**src/rtl/alu_issue_ctrl.sv**
```systemverilog
// ---------------------------------------------------------------------------
// alu_issue_ctrl
//
// Issues one 4-bit operand pair to an external combinational ALU once per
// enabled operation and gathers the four 4-bit results into a single bundle.
//
// Ops are issued one per clock in ascending index order (0 add, 1 sub,
// 2 AND, 3 OR). Only ops whose bit is set in OP_MASK are issued. The slots
// of disabled ops read zero.
//
// state | meaning
// ------+--------------------------------------------------------------
// IDLE  | ready for a command; alu_cont parked at 00, operands retained
// RUN   | one enabled op per cycle; alu_out captured into its slot
// HOLD  | bundle presented with res_valid until res_ready is seen
//
// Ports
//   clk        : single clock, all state updates on the rising edge
//   rst        : asynchronous active-high reset
//   cmd_valid  : command present
//   cmd_ready  : controller can accept a command (high only in IDLE)
//   cmd_a/b    : 4-bit operands, latched on accept
//   alu_a/b    : latched operands driven to the ALU
//   alu_cont   : ALU op select (00 add, 01 sub, 10 AND, 11 OR)
//   alu_out    : combinational ALU result
//   res_valid  : result bundle available (high only in HOLD)
//   res_ready  : consumer accepts the bundle
//   res_data   : [3:0] add, [7:4] sub, [11:8] AND, [15:12] OR
//   busy       : high whenever the controller is not IDLE
//
// Every output is either a flop or a decode of flops only, so there is no
// combinational path from cmd_* or res_ready to any output.
// ---------------------------------------------------------------------------
module alu_issue_ctrl #(
    parameter logic [3:0] OP_MASK = 4'b1111
) (
    input  logic        clk,
    input  logic        rst,
    input  logic        cmd_valid,
    output logic        cmd_ready,
    input  logic [3:0]  cmd_a,
    input  logic [3:0]  cmd_b,
    output logic [3:0]  alu_a,
    output logic [3:0]  alu_b,
    output logic [1:0]  alu_cont,
    input  logic [3:0]  alu_out,
    output logic        res_valid,
    input  logic        res_ready,
    output logic [15:0] res_data,
    output logic        busy
);

    typedef enum logic [1:0] {
        IDLE = 2'd0,
        RUN  = 2'd1,
        HOLD = 2'd2
    } state_t;

    // Lowest enabled op index; 0 when nothing is enabled.
    function automatic logic [1:0] first_enabled_op();
        logic [1:0] r;
        r = 2'd0;
        for (int i = 3; i >= 0; i--) begin
            if (OP_MASK[i]) begin
                r = 2'(i);
            end
        end
        return r;
    endfunction

    // Highest enabled op index; the op whose capture ends RUN.
    function automatic logic [1:0] last_enabled_op();
        logic [1:0] r;
        r = 2'd0;
        for (int i = 0; i <= 3; i++) begin
            if (OP_MASK[i]) begin
                r = 2'(i);
            end
        end
        return r;
    endfunction

    // Smallest enabled op above cur. Only called while cur is below the last
    // enabled op, so a successor always exists and the counter never wraps.
    function automatic logic [1:0] next_enabled_op(input logic [1:0] cur);
        logic [1:0] r;
        r = cur;
        for (int i = 3; i >= 0; i--) begin
            if (OP_MASK[i] && (i > int'(cur))) begin
                r = 2'(i);
            end
        end
        return r;
    endfunction

    localparam logic [1:0] FIRST_OP = first_enabled_op();
    localparam logic [1:0] LAST_OP  = last_enabled_op();
    localparam bit         NO_OPS   = (OP_MASK == 4'b0000);

    state_t      state_q,    state_d;
    logic [1:0]  op_q,       op_d;
    logic [3:0]  alu_a_q,    alu_a_d;
    logic [3:0]  alu_b_q,    alu_b_d;
    logic [15:0] res_data_q, res_data_d;

    always_comb begin
        state_d    = state_q;
        op_d       = op_q;
        alu_a_d    = alu_a_q;
        alu_b_d    = alu_b_q;
        res_data_d = res_data_q;

        case (state_q)
            IDLE: begin
                if (cmd_valid) begin
                    alu_a_d    = cmd_a;
                    alu_b_d    = cmd_b;
                    res_data_d = 16'h0000;
                    op_d       = FIRST_OP;
                    // With no enabled ops the empty bundle is ready at once.
                    state_d    = NO_OPS ? HOLD : RUN;
                end
            end

            RUN: begin
                case (op_q)
                    2'd0:    res_data_d[3:0]   = alu_out;
                    2'd1:    res_data_d[7:4]   = alu_out;
                    2'd2:    res_data_d[11:8]  = alu_out;
                    default: res_data_d[15:12] = alu_out;
                endcase
                if (op_q == LAST_OP) begin
                    state_d = HOLD;
                end else begin
                    op_d = next_enabled_op(op_q);
                end
            end

            HOLD: begin
                if (res_ready) begin
                    state_d = IDLE;
                    op_d    = 2'd0;
                end
            end

            default: begin
                state_d = IDLE;
                op_d    = 2'd0;
            end
        endcase
    end

    always_ff @(posedge clk or posedge rst) begin
        if (rst) begin
            state_q    <= IDLE;
            op_q       <= 2'd0;
            alu_a_q    <= 4'd0;
            alu_b_q    <= 4'd0;
            res_data_q <= 16'h0000;
        end else begin
            state_q    <= state_d;
            op_q       <= op_d;
            alu_a_q    <= alu_a_d;
            alu_b_q    <= alu_b_d;
            res_data_q <= res_data_d;
        end
    end

    // Decodes of registered state only.
    assign cmd_ready = (state_q == IDLE);
    assign busy      = (state_q != IDLE);
    assign res_valid = (state_q == HOLD);
    assign alu_cont  = (state_q == RUN) ? op_q : 2'b00;
    assign alu_a     = alu_a_q;
    assign alu_b     = alu_b_q;
    assign res_data  = res_data_q;

endmodule

```
**config.mk**
```make
export PLATFORM = ihp-sg13g2
export DESIGN_NAME = alu_issue_ctrl
export DESIGN_NICKNAME = d
export VERILOG_FILES = /design/src/rtl/alu_issue_ctrl.sv
export SDC_FILE = /design/constraint.sdc
export NUM_CORES = 1
export LEC_CHECK = 0
export ABC_CLOCK_PERIOD_IN_PS = 1400
export BUFFER_PORTS_ARGS = -buffer_cell sg13g2_buf_2
export CAP_MARGIN = 20
export CORE_ASPECT_RATIO = 1.1
export CORE_UTILIZATION = 30
export CTS_CLUSTER_DIAMETER = 50
export CTS_CLUSTER_SIZE = 5
export DETAILED_ROUTE_END_ITERATION = 7
export PLACE_DENSITY = 0.6
export SLEW_MARGIN = 0
export SYNTH_ARGS = -nofsm -noshare
export SYNTH_HDL_FRONTEND = slang
export SYNTH_SLANG_ARGS = --single-unit
export TNS_END_PERCENT = 10
```
**constraint.sdc**
```tcl
create_clock -name clk -period 1.4 [get_ports clk]
set_input_delay 0.07 -clock clk [delete_from_list [all_inputs] [get_ports clk]]
set_output_delay 0.07 -clock clk [all_outputs]
set_load 0.05 [all_outputs]
```
; Word-level counts from Yosys, hierarchy flattened
; Index checks and enable logic that the tools add are counted.
; W data, S select, Z words.
[op_classes]
n_lt_le_gt_ge = 3
eq_ne = 14
mux = 17
reduce_logical = 12
[op_table]
columns = op, n
row1 = $pmux W16 S2, 1
row2 = $mux W2, 9
row3 = $mux W16, 1
row4 = $mux W4, 4
row5 = $reduce_and A3 Y1, 5
row6 = $pmux W2 S3, 2
row7 = $ne A2 B1 Y1 const B, 4
row8 = $ne A2 B2 Y1 const B, 4
row9 = $eq A2 B2 Y1 const B, 3
row10 = $eq A2 B1 Y1 const B, 2
row11 = $gt A2 B2 Y1 const A, 2
row12 = $logic_not A2 Y1, 2
row13 = $ne A4 B4 Y1 const B, 1
row14 = $reduce_and A4 Y1, 1
row15 = $reduce_bool A2 Y1, 2
row16 = $reduce_or A3 Y1, 1
row17 = $gt A1 B2 Y1 const A, 1
row18 = $reduce_and A2 Y1, 1
[word_totals]
regBits = 28
inputBits = 16

; Logic depth before layout (Yosys ltp)
; Gate-level depths: netlist of run 1.
[depth]
ltp_word = 6
depth_mapped = 4

; Worst setup path after synthesis of run 1
; Ideal clock, no wire load.
[synth_path]
path_kind = register -> register
start = reg state_q[1]
end = reg op_q[0]
arrival_ns = 0.976
slack_ns = 0.296
stages_incl_launch_ff = 5
path_buffers = 1
period_less_slack_ns = 1.104
path_cell_list = dfrbpq_1 > buf_1 > nor2b_1 > nand3b_1 > o21ai_1
[synth_between]
elab_chain_cells = 3
word_cells_on_any_way = 9
cone_classes = eq/ne: 6 / mux: 1 / reduce/logical: 2
[synth_rtl]
columns = element, line_no
row1 = "start, declared", 100  ; state_t state_q, state_d;
row2 = "start signal, assigned", 161  ; state_q <= state_d;
row3 = $eq A2 B2 Y1 (*), n/a
row4 = net res_valid, 47  ; output logic res_valid,
row5 = $ne A2 B1 Y1 (no source line), n/a
row6 = $reduce_and A4 Y1 (no source line), n/a
row7 = "end signal, assigned", 162  ; op_q <= op_d;
row8 = "end, declared", 101  ; logic [1:0] op_q, op_d;
; Mark *: on every way through the listed nets, which the timed path passes. The rest lies on a longest branch.
; A chain may end at the register's enable or synchronous reset.

; Worst setup path in the final report of run 1
[layout_path]
start = reg state_q[1]
end = out alu_cont[0]
[layout_between]
elab_chain_cells = 2
[layout_rtl]
columns = element, line_no
row1 = $eq A2 B1 Y1, 173  ; assign alu_cont = (state_q == RUN) ? op_q : 2'b00;
row2 = $mux W2, 173
row3 = "end, declared", 45  ; output logic [1:0] alu_cont,
; No other way between the ends.

==> results of run 1 <==
power groups by stage:
stage	Clock [mW]	Sequential (mW)	Combinational, mW
floorplan	0	2.13	0.823
global placement	0	1.73	1.67
detailed placement	0	1.73	1.68
CTS	0.300	1.72	1.67
global route	0.329	1.75	1.79
finish	0.288	1.72	1.66
metrics by stage:
stage,util (%),setup WS [ns],instances,area [µm²]
CTS,37.9,0.353,180,2920
floorplan,-,0.296,125,2420
detailed placement,36.9,0.419,175,2840
finish,37.9,0.350,180,2920
global placement,36.9,0.424,175,2840
global route,37.9,0.280,180,2920
worst max path at each step:
stage,start,to,slack (ns)
finish,state_q[1]$_DFFE_PP0P_,alu_cont[0],0.35
global route,state_q[1]$_DFFE_PP0P_,alu_cont[1],0.28
CTS,state_q[1]$_DFFE_PP0P_,alu_cont[0],0.35
detailed placement,op_q[1]$_DFFE_PP0P_,res_data[5]$_DFFE_PP0P_,0.42
global placement,op_q[1]$_DFFE_PP0P_,res_data[6]$_DFFE_PP0P_,0.42
floorplan,state_q[1]$_DFFE_PP0P_,op_q[0]$_DFFE_PP0P_,0.30
worst reg2reg max path: cells and delay by family (launching register included):
| kind | cells | stage delay (ns) |
|---|---|---|
| and+or+nand+nor | 2 | 0.29 |
| DFF | 1 | 0.25 |
| muxes | 1 | 0.17 |
| buffers and inverters | 1 | 0.14 |
state kept, by name, indices dropped and copies added (netlist names):
| register | cells |
|---|---|
| alu_a | 4 |
| alu_b | 4 |
| op_q | 2 |
| state_q | 2 |
| res_data | 16 |
cells by family after synthesis:
group / Yosys count / share of synthesized area (%)
flip-flops: 28 / 56.7
AND/OR/NAND/NOR: 23 / 9.23
multiplexers: 21 / 15.8
AO/OA/AOI/OAI: 33 / 12.7
buffers and inverters: 20 / 5.55
layer usage:
metal,vias up,GRT usage [%],share of wire (%)
Metal1,562,-,-
Metal2,459,10.3,46
Metal5,-,0,0
Metal4,0,0,0.54
Metal3,6,7.98,53
placed cells by master, fill, tap and decap left out, types with 4 or more instances in the layout:
master / instances
buf_2: 45
dfrbpq_1: 28
o21ai_1: 21
mux2_1: 21
inv_1: 16
buf_1: 9
a21oi_1: 7
nand2b_1: 7
a22oi_1: 5
buf_4: 5
nor2b_1: 4
final cells by class:
| class | count | area share (%) |
|---|---|---|
| flip-flops and latches | 28 | 47.0 |
| multi-input cells | 77 | 31.3 |
| repair buffers | 54 | 16.2 |
| inverters | 16 | 2.99 |
| clock buffers | 5 | 2.49 |
cells in the mapped netlist:
master	count
a21oi_1	7
o21ai_1	21
nor2b_1	4
nand2_1	1
and2_1	2
a22oi_1	5
nand2b_1	7
mux2_1	21
buf_2	1
inv_1	16
and3_1	1
buf_1	2
or2_1	1
dfrbpq_1	28
buf_8	1
nand3b_1	2
nor3_1	2
nand2_2	1
nor2_2	2
==> summary.txt, run 1 <==
Status
  • Status: completed

Floorplan
  • Starting utilization of the core area: around a third
  • Die span in x: 121 µm
  • Row count: 24
  • Core area: between 7000 and 8000 µm²
  • Die extent in y: 129 µm
  • Die Footprint: 15600 µm²
  • I/O pin count: between 40 and 50
  • Tap cell count: 0

Global route
  • Total grt overflow: 0
  • First-pass GRT wire length: roughly 7500 µm
  • Antenna violations before repair: 0
  • Global routing usage summed across all routing layers: between 4 and 5%
  • Maximum number of pins on one net before global-route repair: 9
  • Vias in the first global route: 1137

Cells and area
  • Count of filler cells inserted in the layout: 503
  • # nets final: 198
  • Area growth from synthesis to final layout: 20.6%
  • Area of the multi-input gates: about 910 µm²
  • Antenna diode count: 0
  • Flip-flop and latch area: 1370 µm²
  • Fraction of layout cells with a size suffix above 1: 29.4%

Routing
  • Number of nets with antenna violations after detailed routing: 0
  • Length of the first detailed-routing pass in iterations: 2
  • Via-per-instance ratio: 5.71
  • Detailed-routing wirelength on Metal2: around 2200 µm
  • Total length of routed wires: 4830 µm
  • Via count: roughly 1000
  • Number of violations reported at the end of detailed-routing iteration 0: 83
  • DRC violations left: 0
  • Average detailed-routed wire length per instance: 26.9 µm
  • Metal3 WL post-DR: roughly 2600 µm
  • Routed length on Metal4: approximately 26 µm

Worst setup path
  • Critical register-to-register path startpoint: state_q[1]$_DFFE_PP0P_
  • Longest individual stage delay on the worst path: about 0.25 ns
  • Cell family with most CP delay: buffers and inverters
  • Endpoint of the worst register-to-register path: res_data[9]$_DFFE_PP0P_
  • Critical Path, Cell by Cell: buf_2 > nor2b_1 > and2_1 > buf_2
  • Worst Path Class, Setup: reg -> out
  • Depth of the most critical reg-to-reg path: 4
  • Library cell appearing most often on the critical path: buf_2
  • Largest fanout on the critical path: 8
  • Worst endpoint required time: 1.33 ns
  • Stages on worst setup path: 4
  • CP startpoint kind: flop
  • WP buf/inv: 2
  • Standard cell with the maximum stage delay on the critical path: dfrbpq_1
  • Kind of capture point of the worst setup path: output pin
  • Minimum setup slack among reg-to-reg paths: between 0.4 and 0.5 ns
  • Arrival time of the worst setup path: approximately 0.98 ns

Synth
  • Average cell area after synthesis: 19.3 µm²
  • Yosys warning count: 1
  • Share of the synthesized area in the top cell type: approximately 57%
  • Register bit total from synthesis: 28
  • Leading cell types by total area after synthesis: dfrbpq_1 57%, mux2_1 16%, o21ai_1 7.9%
  • Area leader, netlist: dfrbpq_1
  • Net count after synthesis: around 140
  • Post-synthesis sequential area ratio: between 50% and 60%
  • Gate count after technology mapping: about 130
  • Cell area after synthesis: 2420 µm²
  • Cell variety after synth: 19

Clocking
  • Clock buffers created by TritonCTS: 5
  • Clock slew at reported path FFs: approximately 0.05 ns
  • TritonCTS Sinks: 28
  • Level count of the clock H-tree: 2
  • TritonCTS clock tree: built
  • Buffer levels on the longest clock path: 2
  • Clock latency on the worst-skew pair: approximately 0.2 ns
  • Master cell of the clock root buffer: buf_4
  • Setup fix buffers added after clock tree synthesis: 0
  • Hold buffer count at cts: 0
  • Quantity of gates resized following cts: 0

STA
  • Worst clock skew: between 0.004 and 0.005 ns
  • Actual slew at the worst max-slew pin: between 0.2 and 0.3 ns
  • RSZ-0062 raised after global routing: no
  • Peak Freq: about 0.95 GHz
  • Count of final max-slew check failures: 0
  • Worst slew margin relative to its limit: 88.1%
  • WHS: around 0.045 ns
  • Max-fanout violation count: 0
  • Number of endpoints with negative hold slack in the final report: 0
  • Tcrit/Tclk final: roughly 75%
  • TNS Setup: 0 ns
  • Setup-failing EPs final: 0
  • Clock period minus final worst setup slack: between 1 and 1.5 ns

Pwr
  • Proportion of power drawn by combinational gates: between 40% and 50%
  • Clk network pwr share: under 10%
  • Sequential Power Share: 46.9%
  • Net switching power: ~1.4 mW
  • Sum of internal, switching and leakage power: between 3 and 4 mW
  • Worst vdd rail ir drop: between 6 and 7 mV
  • Pwr dens: ~1300 nW/µm²
  • Cell-internal power: about 2.3 mW
  • Sw Share: between 30% and 40%
  • Leakage Power: between 300 and 400 nW

Hold path
  • Startpoint of the worst hold path: res_ready
  • Worst Hold Path Cells: 2
  • End point of the most critical hold path: state_q[1]$_DFFE_PP0P_
  • Classification of the worst-slack hold path: in -> reg

Placed design
  • Global placer's final weighted congestion: roughly 0.50
  • Hpwl dp: 3900 µm
  • Input/output buffers: 44

Job
  • Number of max-cap violations: 0
Note: power is estimated with default switching activity, not from simulation.
==> run 2: changes to the inputs <==
--- a/config.mk
+++ b/config.mk
@@ -5,7 +5,7 @@
 export SDC_FILE = /design/constraint.sdc
 export NUM_CORES = 1
 export LEC_CHECK = 0
-export ABC_CLOCK_PERIOD_IN_PS = 1400
+export ABC_CLOCK_PERIOD_IN_PS = 900
 export BUFFER_PORTS_ARGS = -buffer_cell sg13g2_buf_2
 export CAP_MARGIN = 20
 export CORE_ASPECT_RATIO = 1.1
@@ -13,7 +13,7 @@
 export CTS_CLUSTER_DIAMETER = 50
 export CTS_CLUSTER_SIZE = 5
 export DETAILED_ROUTE_END_ITERATION = 7
-export PLACE_DENSITY = 0.6
+export PLACE_DENSITY = 0.62
 export SLEW_MARGIN = 0
 export SYNTH_ARGS = -nofsm -noshare
 export SYNTH_HDL_FRONTEND = slang
==> constraint.sdc (replaced) <==
create_clock -name clk -period 0.9 [get_ports clk]
set_input_delay 0.045 -clock clk [delete_from_list [all_inputs] [get_ports clk]]
set_output_delay 0.045 -clock clk [all_outputs]
set_load 0.05 [all_outputs]
==> run 2 against run 1 <==
- worst setup slack worse by 0.33 ns
- via count unchanged
- die area unchanged
- clock power up 60%
- total power up 65%
- first-iteration DRC count down 51%
- non-clock buffer count up 11
- routed wire length down 0.58%
- clock skew about the same
- critical endpoint is now busy
==> summary.txt, run 2 (synthesized netlist as in run 1, its figures left out) <==
Global route
  • Vias in the first global route: ~1100
  • Global routing usage summed across all routing layers: 4.37%
  • Antenna violations before repair: 0
  • Maximum number of pins on one net before global-route repair: 9
  • First-pass GRT wire length: around 7300 µm
  • Total grt overflow: 0

Cells and area
  • Antenna diode count: 0
  • Flip-flop count of the largest register after layout: 16
  • # nets final: approximately 210
  • Commonest non-fill, non-tap cell in the layout: buf_2
  • Most frequent cells in the layout: 42 x buf_2, 25 x dfrbpq_1, 21 x o21ai_1, 21 x mux2_1, 16 x inv_1
  • Non-filler instance count after layout: ~190
  • Fraction of layout cells with a size suffix above 1: approximately 35%
  • Final Instance Area: about 3100 µm²
  • Area growth from synthesis to final layout: 29.2%

Routing
  • Via-per-instance ratio: ~5.4
  • Via count: around 1000
  • DRC violations left: 0
  • Number of nets with antenna violations after detailed routing: 0
  • Length of the first detailed-routing pass in iterations: 4
  • Average detailed-routed wire length per instance: 25.2 µm
  • Number of violations reported at the end of detailed-routing iteration 0: around 40
  • Total length of routed wires: ~4800 µm

STA
  • WHS: ~0.044 ns
  • Worst clock skew: between 0.004 and 0.005 ns
  • Count of final max-slew check failures: 0
  • Worst slew margin relative to its limit: 90.7%
  • Actual slew at the worst max-slew pin: 0.233 ns
  • Max-fanout violation count: 0
  • Setup-failing EPs final: 0
  • RSZ-0062 raised after global routing: yes
  • Tcrit/Tclk final: between 90% and 100%
  • Clock period minus final worst setup slack: slightly below 0.9 ns
  • Number of endpoints with negative hold slack in the final report: 0
  • TNS Setup: 0 ns
  • Peak Freq: between 1 and 1.5 GHz

Clocking
  • TritonCTS Sinks: 28
  • Clock slew at reported path FFs: roughly 0.05 ns
  • Clock buffers created by TritonCTS: 5
  • Buffer levels on the longest clock path: 2
  • Master cell of the clock root buffer: buf_4
  • Clock latency on the worst-skew pair: 0.20 ns
  • Level count of the clock H-tree: 2
  • TritonCTS clock tree: built

Worst setup path
  • CP startpoint kind: flop
  • Cell family with most CP delay: buffers and inverters
  • Arrival time of the worst setup path: roughly 0.83 ns
  • Standard cell with the maximum stage delay on the critical path: dfrbpq_2
  • Longest individual stage delay on the worst path: around 0.21 ns
  • Kind of capture point of the worst setup path: output pin
  • WP buf/inv: 4
  • Critical Path, Cell by Cell: nor2_2 > buf_8 > buf_1 > inv_1 > buf_4
  • Worst endpoint required time: 0.85 ns
  • Worst Path Class, Setup: reg -> out
  • Largest fanout on the critical path: 8

Placed design
  • Placed Instances: between 150 and 200
  • Global placer's final weighted congestion: slightly above 0.5
  • Input/output buffers: 44
  • Hpwl dp: 3940 µm
  • Placement-stage cell area: just under 3000 µm²

Pwr
  • Cell-internal power: approximately 3.9 mW
  • Net switching power: 2.18 mW
  • Sequential Power Share: between 40% and 50%
  • Sw Share: 36.2%
  • Pwr dens: a little under 2000 nW/µm²
  • Leakage Power: 306 nW
  • Clk network pwr share: roughly 7.6%
  • Proportion of power drawn by combinational gates: ~49%
  • Sum of internal, switching and leakage power: 6.04 mW
  • Worst vdd rail ir drop: ~9 mV

Job
  • Number of max-cap violations: 0

Floorplan
  • Starting utilization of the core area: 31.4%
  • Die Footprint: approximately 16000 µm²
  • Die extent in y: 129 µm
  • Tap cell count: 0
  • Die span in x: around 120 µm
  • Row count: 24
  • Core area: between 7000 and 8000 µm²
  • I/O pin count: 45

Status
  • Status: completed

Hold path
  • Classification of the worst-slack hold path: in -> reg
-- run 2: area by class of cell --
cell class | instances | area (µm²)
Fill cell | 484 | 4580
Timing Repair Buffer | 65 | 651
Sequential cell | 28 | 1380
Clock buffer | 5 | 72.6
Inverter | 16 | 87.1
Multi-Input combinational cell | 77 | 936
-- run 2: worst paths after layout --
path / start / slack (ns) / depth (start not counted) / endpoint
worst max-delay path: state_q[1]$_DFFE_PP0P_ / 0.02 / 5 / busy
worst min-delay path: cmd_a[3] / 0.04 / 2 / alu_a[3]$_DFFE_PP0P_
worst min register to register: res_data[0]$_DFFE_PP0P_ / 0.32 / 2 / res_data[0]$_DFFE_PP0P_
max in group asynchronous: rst / 0.51 / 3 / res_data[5]$_DFFE_PP0P_
worst max register to register: op_q[0]$_DFFE_PP0P_ / 0.07 / 4 / res_data[5]$_DFFE_PP0P_
min in group asynchronous: rst / 0.29 / 3 / res_data[12]$_DFFE_PP0P_
-- run 2: power groups by stage --
| stage | combinational, mW | clock (mW) | sequential (mW) |
|---|---|---|---|
| 4_1_cts | 2.90 | 0.473 | 2.64 |
| 2_1_floorplan | 1.29 | 0 | 3.32 |
| 5_1_grt | 3.14 | 0.515 | 2.69 |
| 3_3_place_gp | 2.78 | 0 | 2.66 |
| 3_5_place_dp | 2.80 | 0 | 2.65 |
| 6_report | 2.93 | 0.461 | 2.64 |
-- run 2: worst register-to-register path, stage delays in order, from the launching register on --
cell and delay [ns]:
dfrbpq_1 0.22, nor2b_1 0.14, buf_8 0.11, mux2_1 0.15, o21ai_1 0.08
-- run 2: timing repair --
action	4_1_cts	5_1_grt
endpoints found under the setup margin	5	17
endpoints found under the hold margin	1	0
gates resized for setup	7	7
setup buffers	1	0
hold buffers	1	0
-- run 2: through the flow --
step                worst slack (ns)  util [%]
global placement              0.0539      38.4
floorplan                     -0.136         -
global route                 -0.0554      40.5
finish                        0.0246      40.5
CTS                          0.00239      40.1
detailed placement            0.0183      38.4
-- run 2: routing by layer --
layer / up-vias / track usage [%] / wire length [µm]
Metal5: - / 0 / 0
Metal4: 0 / 0 / 37
Metal3: 8 / 7.98 / 2540
Metal2: 434 / 9.66 / 2230
Metal1: 585 / - / -
==> run 3: changes to the inputs <==
--- a/config.mk
+++ b/config.mk
@@ -13,7 +13,7 @@
 export CTS_CLUSTER_DIAMETER = 50
 export CTS_CLUSTER_SIZE = 5
 export DETAILED_ROUTE_END_ITERATION = 7
-export PLACE_DENSITY = 0.62
+export GPL_ROUTABILITY_DRIVEN = 0
 export SLEW_MARGIN = 0
 export SYNTH_ARGS = -nofsm -noshare
 export SYNTH_HDL_FRONTEND = slang
==> run 3 against run 2 <==
- combinational power fell by 1%
- global-route usage grew 0.21 points
- clock power decreased by 1%
- maximum frequency is 1.6% lower
- critical path type is now reg -> reg
- worst hold slack got worse by 0.030 ns
==> summary.txt, run 3 (synthesized netlist as in run 1, its figures left out) <==
Worst setup path
  • Largest fanout on the critical path: 8
  • Standard cell with the maximum stage delay on the critical path: dfrbpq_1
  • Cell family with most CP delay: flip-flops
  • WP buf/inv: 0
  • CP startpoint kind: flop
  • Worst Path Class, Setup: reg -> reg
  • Critical Path, Cell by Cell: nor2b_1 > mux2_1 > o21ai_1
  • Longest individual stage delay on the worst path: approximately 0.27 ns
  • Kind of capture point of the worst setup path: flop
  • Arrival time of the worst setup path: roughly 0.96 ns
  • Worst endpoint required time: 0.97 ns

Routing
  • Length of the first detailed-routing pass in iterations: 4
  • Metal3 WL post-DR: 2370 µm
  • Detailed-routing wirelength on Metal2: ~2700 µm
  • Average detailed-routed wire length per instance: roughly 27 µm
  • Number of violations reported at the end of detailed-routing iteration 0: 68
  • Routed length on Metal4: ~55 µm
  • Total length of routed wires: 5150 µm
  • Number of nets with antenna violations after detailed routing: 0
  • Via-per-instance ratio: 5.60
  • Via count: approximately 1100
  • DRC violations left: 0

Global route
  • Total grt overflow: 0
  • First-pass GRT wire length: ~7700 µm
  • Metal4 Usage GRT: 0%
  • Peak-usage layer in the global routing report: Metal2
  • Metal3 routing resource usage after global routing: around 7.0%
  • Antenna violations before repair: 0
  • Vias in the first global route: 1114
  • Maximum number of pins on one net before global-route repair: 9
  • Global routing usage summed across all routing layers: under 10%
  • Metal2 demand-to-capacity share in global routing: about an eighth

Floorplan
  • I/O pin count: 45
  • Starting utilization of the core area: around a third
  • Tap cell count: 0
  • Core area: around 7700 µm²
  • Die Footprint: between 15000 and 20000 µm²
  • Row count: 24
  • Die span in x: 121 µm
  • Die extent in y: 129 µm

Pwr
  • Sum of internal, switching and leakage power: around 6 mW
  • Pwr dens: 1950 nW/µm²
  • Leakage Power: 303 nW
  • Worst vdd rail ir drop: between 10 and 15 mV

STA
  • Max-fanout violation count: 0
  • Number of endpoints with negative hold slack in the final report: 0
  • Worst clock skew: about 0.0072 ns
  • Worst setup margin: approximately 0.011 ns
  • Clock period minus final worst setup slack: 0.889 ns
  • Peak Freq: 1.12 GHz
  • Setup-failing EPs final: 0
  • Worst slew margin relative to its limit: 92.7%
  • Count of final max-slew check failures: 0
  • WHS: around 0.014 ns
  • Tcrit/Tclk final: a little over nine tenths
  • Actual slew at the worst max-slew pin: around 0.18 ns
  • RSZ-0062 raised after global routing: yes

Cells and area
  • Area growth from synthesis to final layout: 27.8%
  • Commonest non-fill, non-tap cell in the layout: buf_2
  • # nets final: around 210
  • Fraction of layout cells with a size suffix above 1: 35.2%
  • Antenna diode count: 0
  • End-of-flow core utilization: 40.1%
  • Most frequent cells in the layout: 46 x buf_2, 25 x dfrbpq_1, 21 x o21ai_1, 21 x mux2_1, 16 x inv_1
  • Flip-flop and latch area: about 1400 µm²
  • Final Instance Area: ~3100 µm²
  • Flip-flop count of the largest register after layout: 16
  • Area of the multi-input gates: about 930 µm²
  • Count of filler cells inserted in the layout: a little over 500

Placed design
  • Setup Slack @ Placement: 0.0255 ns
  • Hpwl dp: approximately 4100 µm
  • Input/output buffers: 44
  • Placement-stage cell area: 2920 µm²

Clocking
  • Clock slew at reported path FFs: about 0.05 ns
  • Master cell of the clock root buffer: buf_4
  • Clock buffers created by TritonCTS: 5
  • TritonCTS Sinks: 28
  • TritonCTS clock tree: built
  • Clock latency on the worst-skew pair: around 0.20 ns
  • Buffer levels on the longest clock path: 2
  • Level count of the clock H-tree: 2
  • Hold buffer count at cts: 0

Status
  • Status: completed

Hold path
  • Classification of the worst-slack hold path: in -> reg

Job
  • Number of max-cap violations: 0
-- run 3: repair_timing --
action | in CTS | in global routing
setup buffers | 1 | 3
resized for setup | 7 | 9
endpoints found under the setup margin | 4 | 18
pin swaps | 0 | 1
-- run 3: power breakdown --
group	internal (mW)	total, mW	switching [mW]
Clock	0.206	0.455	0.250
Sequential	2.44	2.67	0.234
Combinational	1.17	2.89	1.73
-- run 3: worst register-to-register path: stages, from the launching register on --
cell and delay [ns]:
dfrbpq_1 0.27, nor2b_1 0.21, mux2_1 0.22, o21ai_1 0.08
-- run 3: final timing paths --
| path | startpoint | endpoint | slack, ns | cells after the start |
|---|---|---|---|---|
| max in group asynchronous | rst | res_data[14]$_DFFE_PP0P_ | 0.47 | 3 |
| worst max register to register | op_q[1]$_DFFE_PP0P_ | res_data[10]$_DFFE_PP0P_ | 0.01 | 3 |
| worst max-delay path | op_q[1]$_DFFE_PP0P_ | res_data[10]$_DFFE_PP0P_ | 0.01 | 3 |
| min in group asynchronous | rst | res_data[10]$_DFFE_PP0P_ | 0.17 | 2 |
| worst min register to register | res_data[5]$_DFFE_PP0P_ | res_data[5]$_DFFE_PP0P_ | 0.31 | 2 |
| worst min-delay path | res_ready | state_q[1]$_DFFE_PP0P_ | 0.01 | 2 |
-- run 3: area by class of cell --
type	instances	share of cell area [%]
Clock buffer	5	2.35
Inverter	16	2.82
Multi-Input combinational cell	77	30.2
Sequential cell	28	44.5
Timing Repair Buffer	67	20.1
-- run 3: metrics by stage --
stage | TNS, ns | cells
floorplan | -1.11 | 125
global placement | 0 | 184
CTS | 0 | 190
detailed placement | 0 | 184
finish | 0 | 193
global route | -0.156 | 193
-- run 3: routing by layer --
metal	vias to the layer above	share of wire, %
Metal5	-	0
Metal4	0	1.1
Metal3	10	46
Metal2	484	53
Metal1	586	-
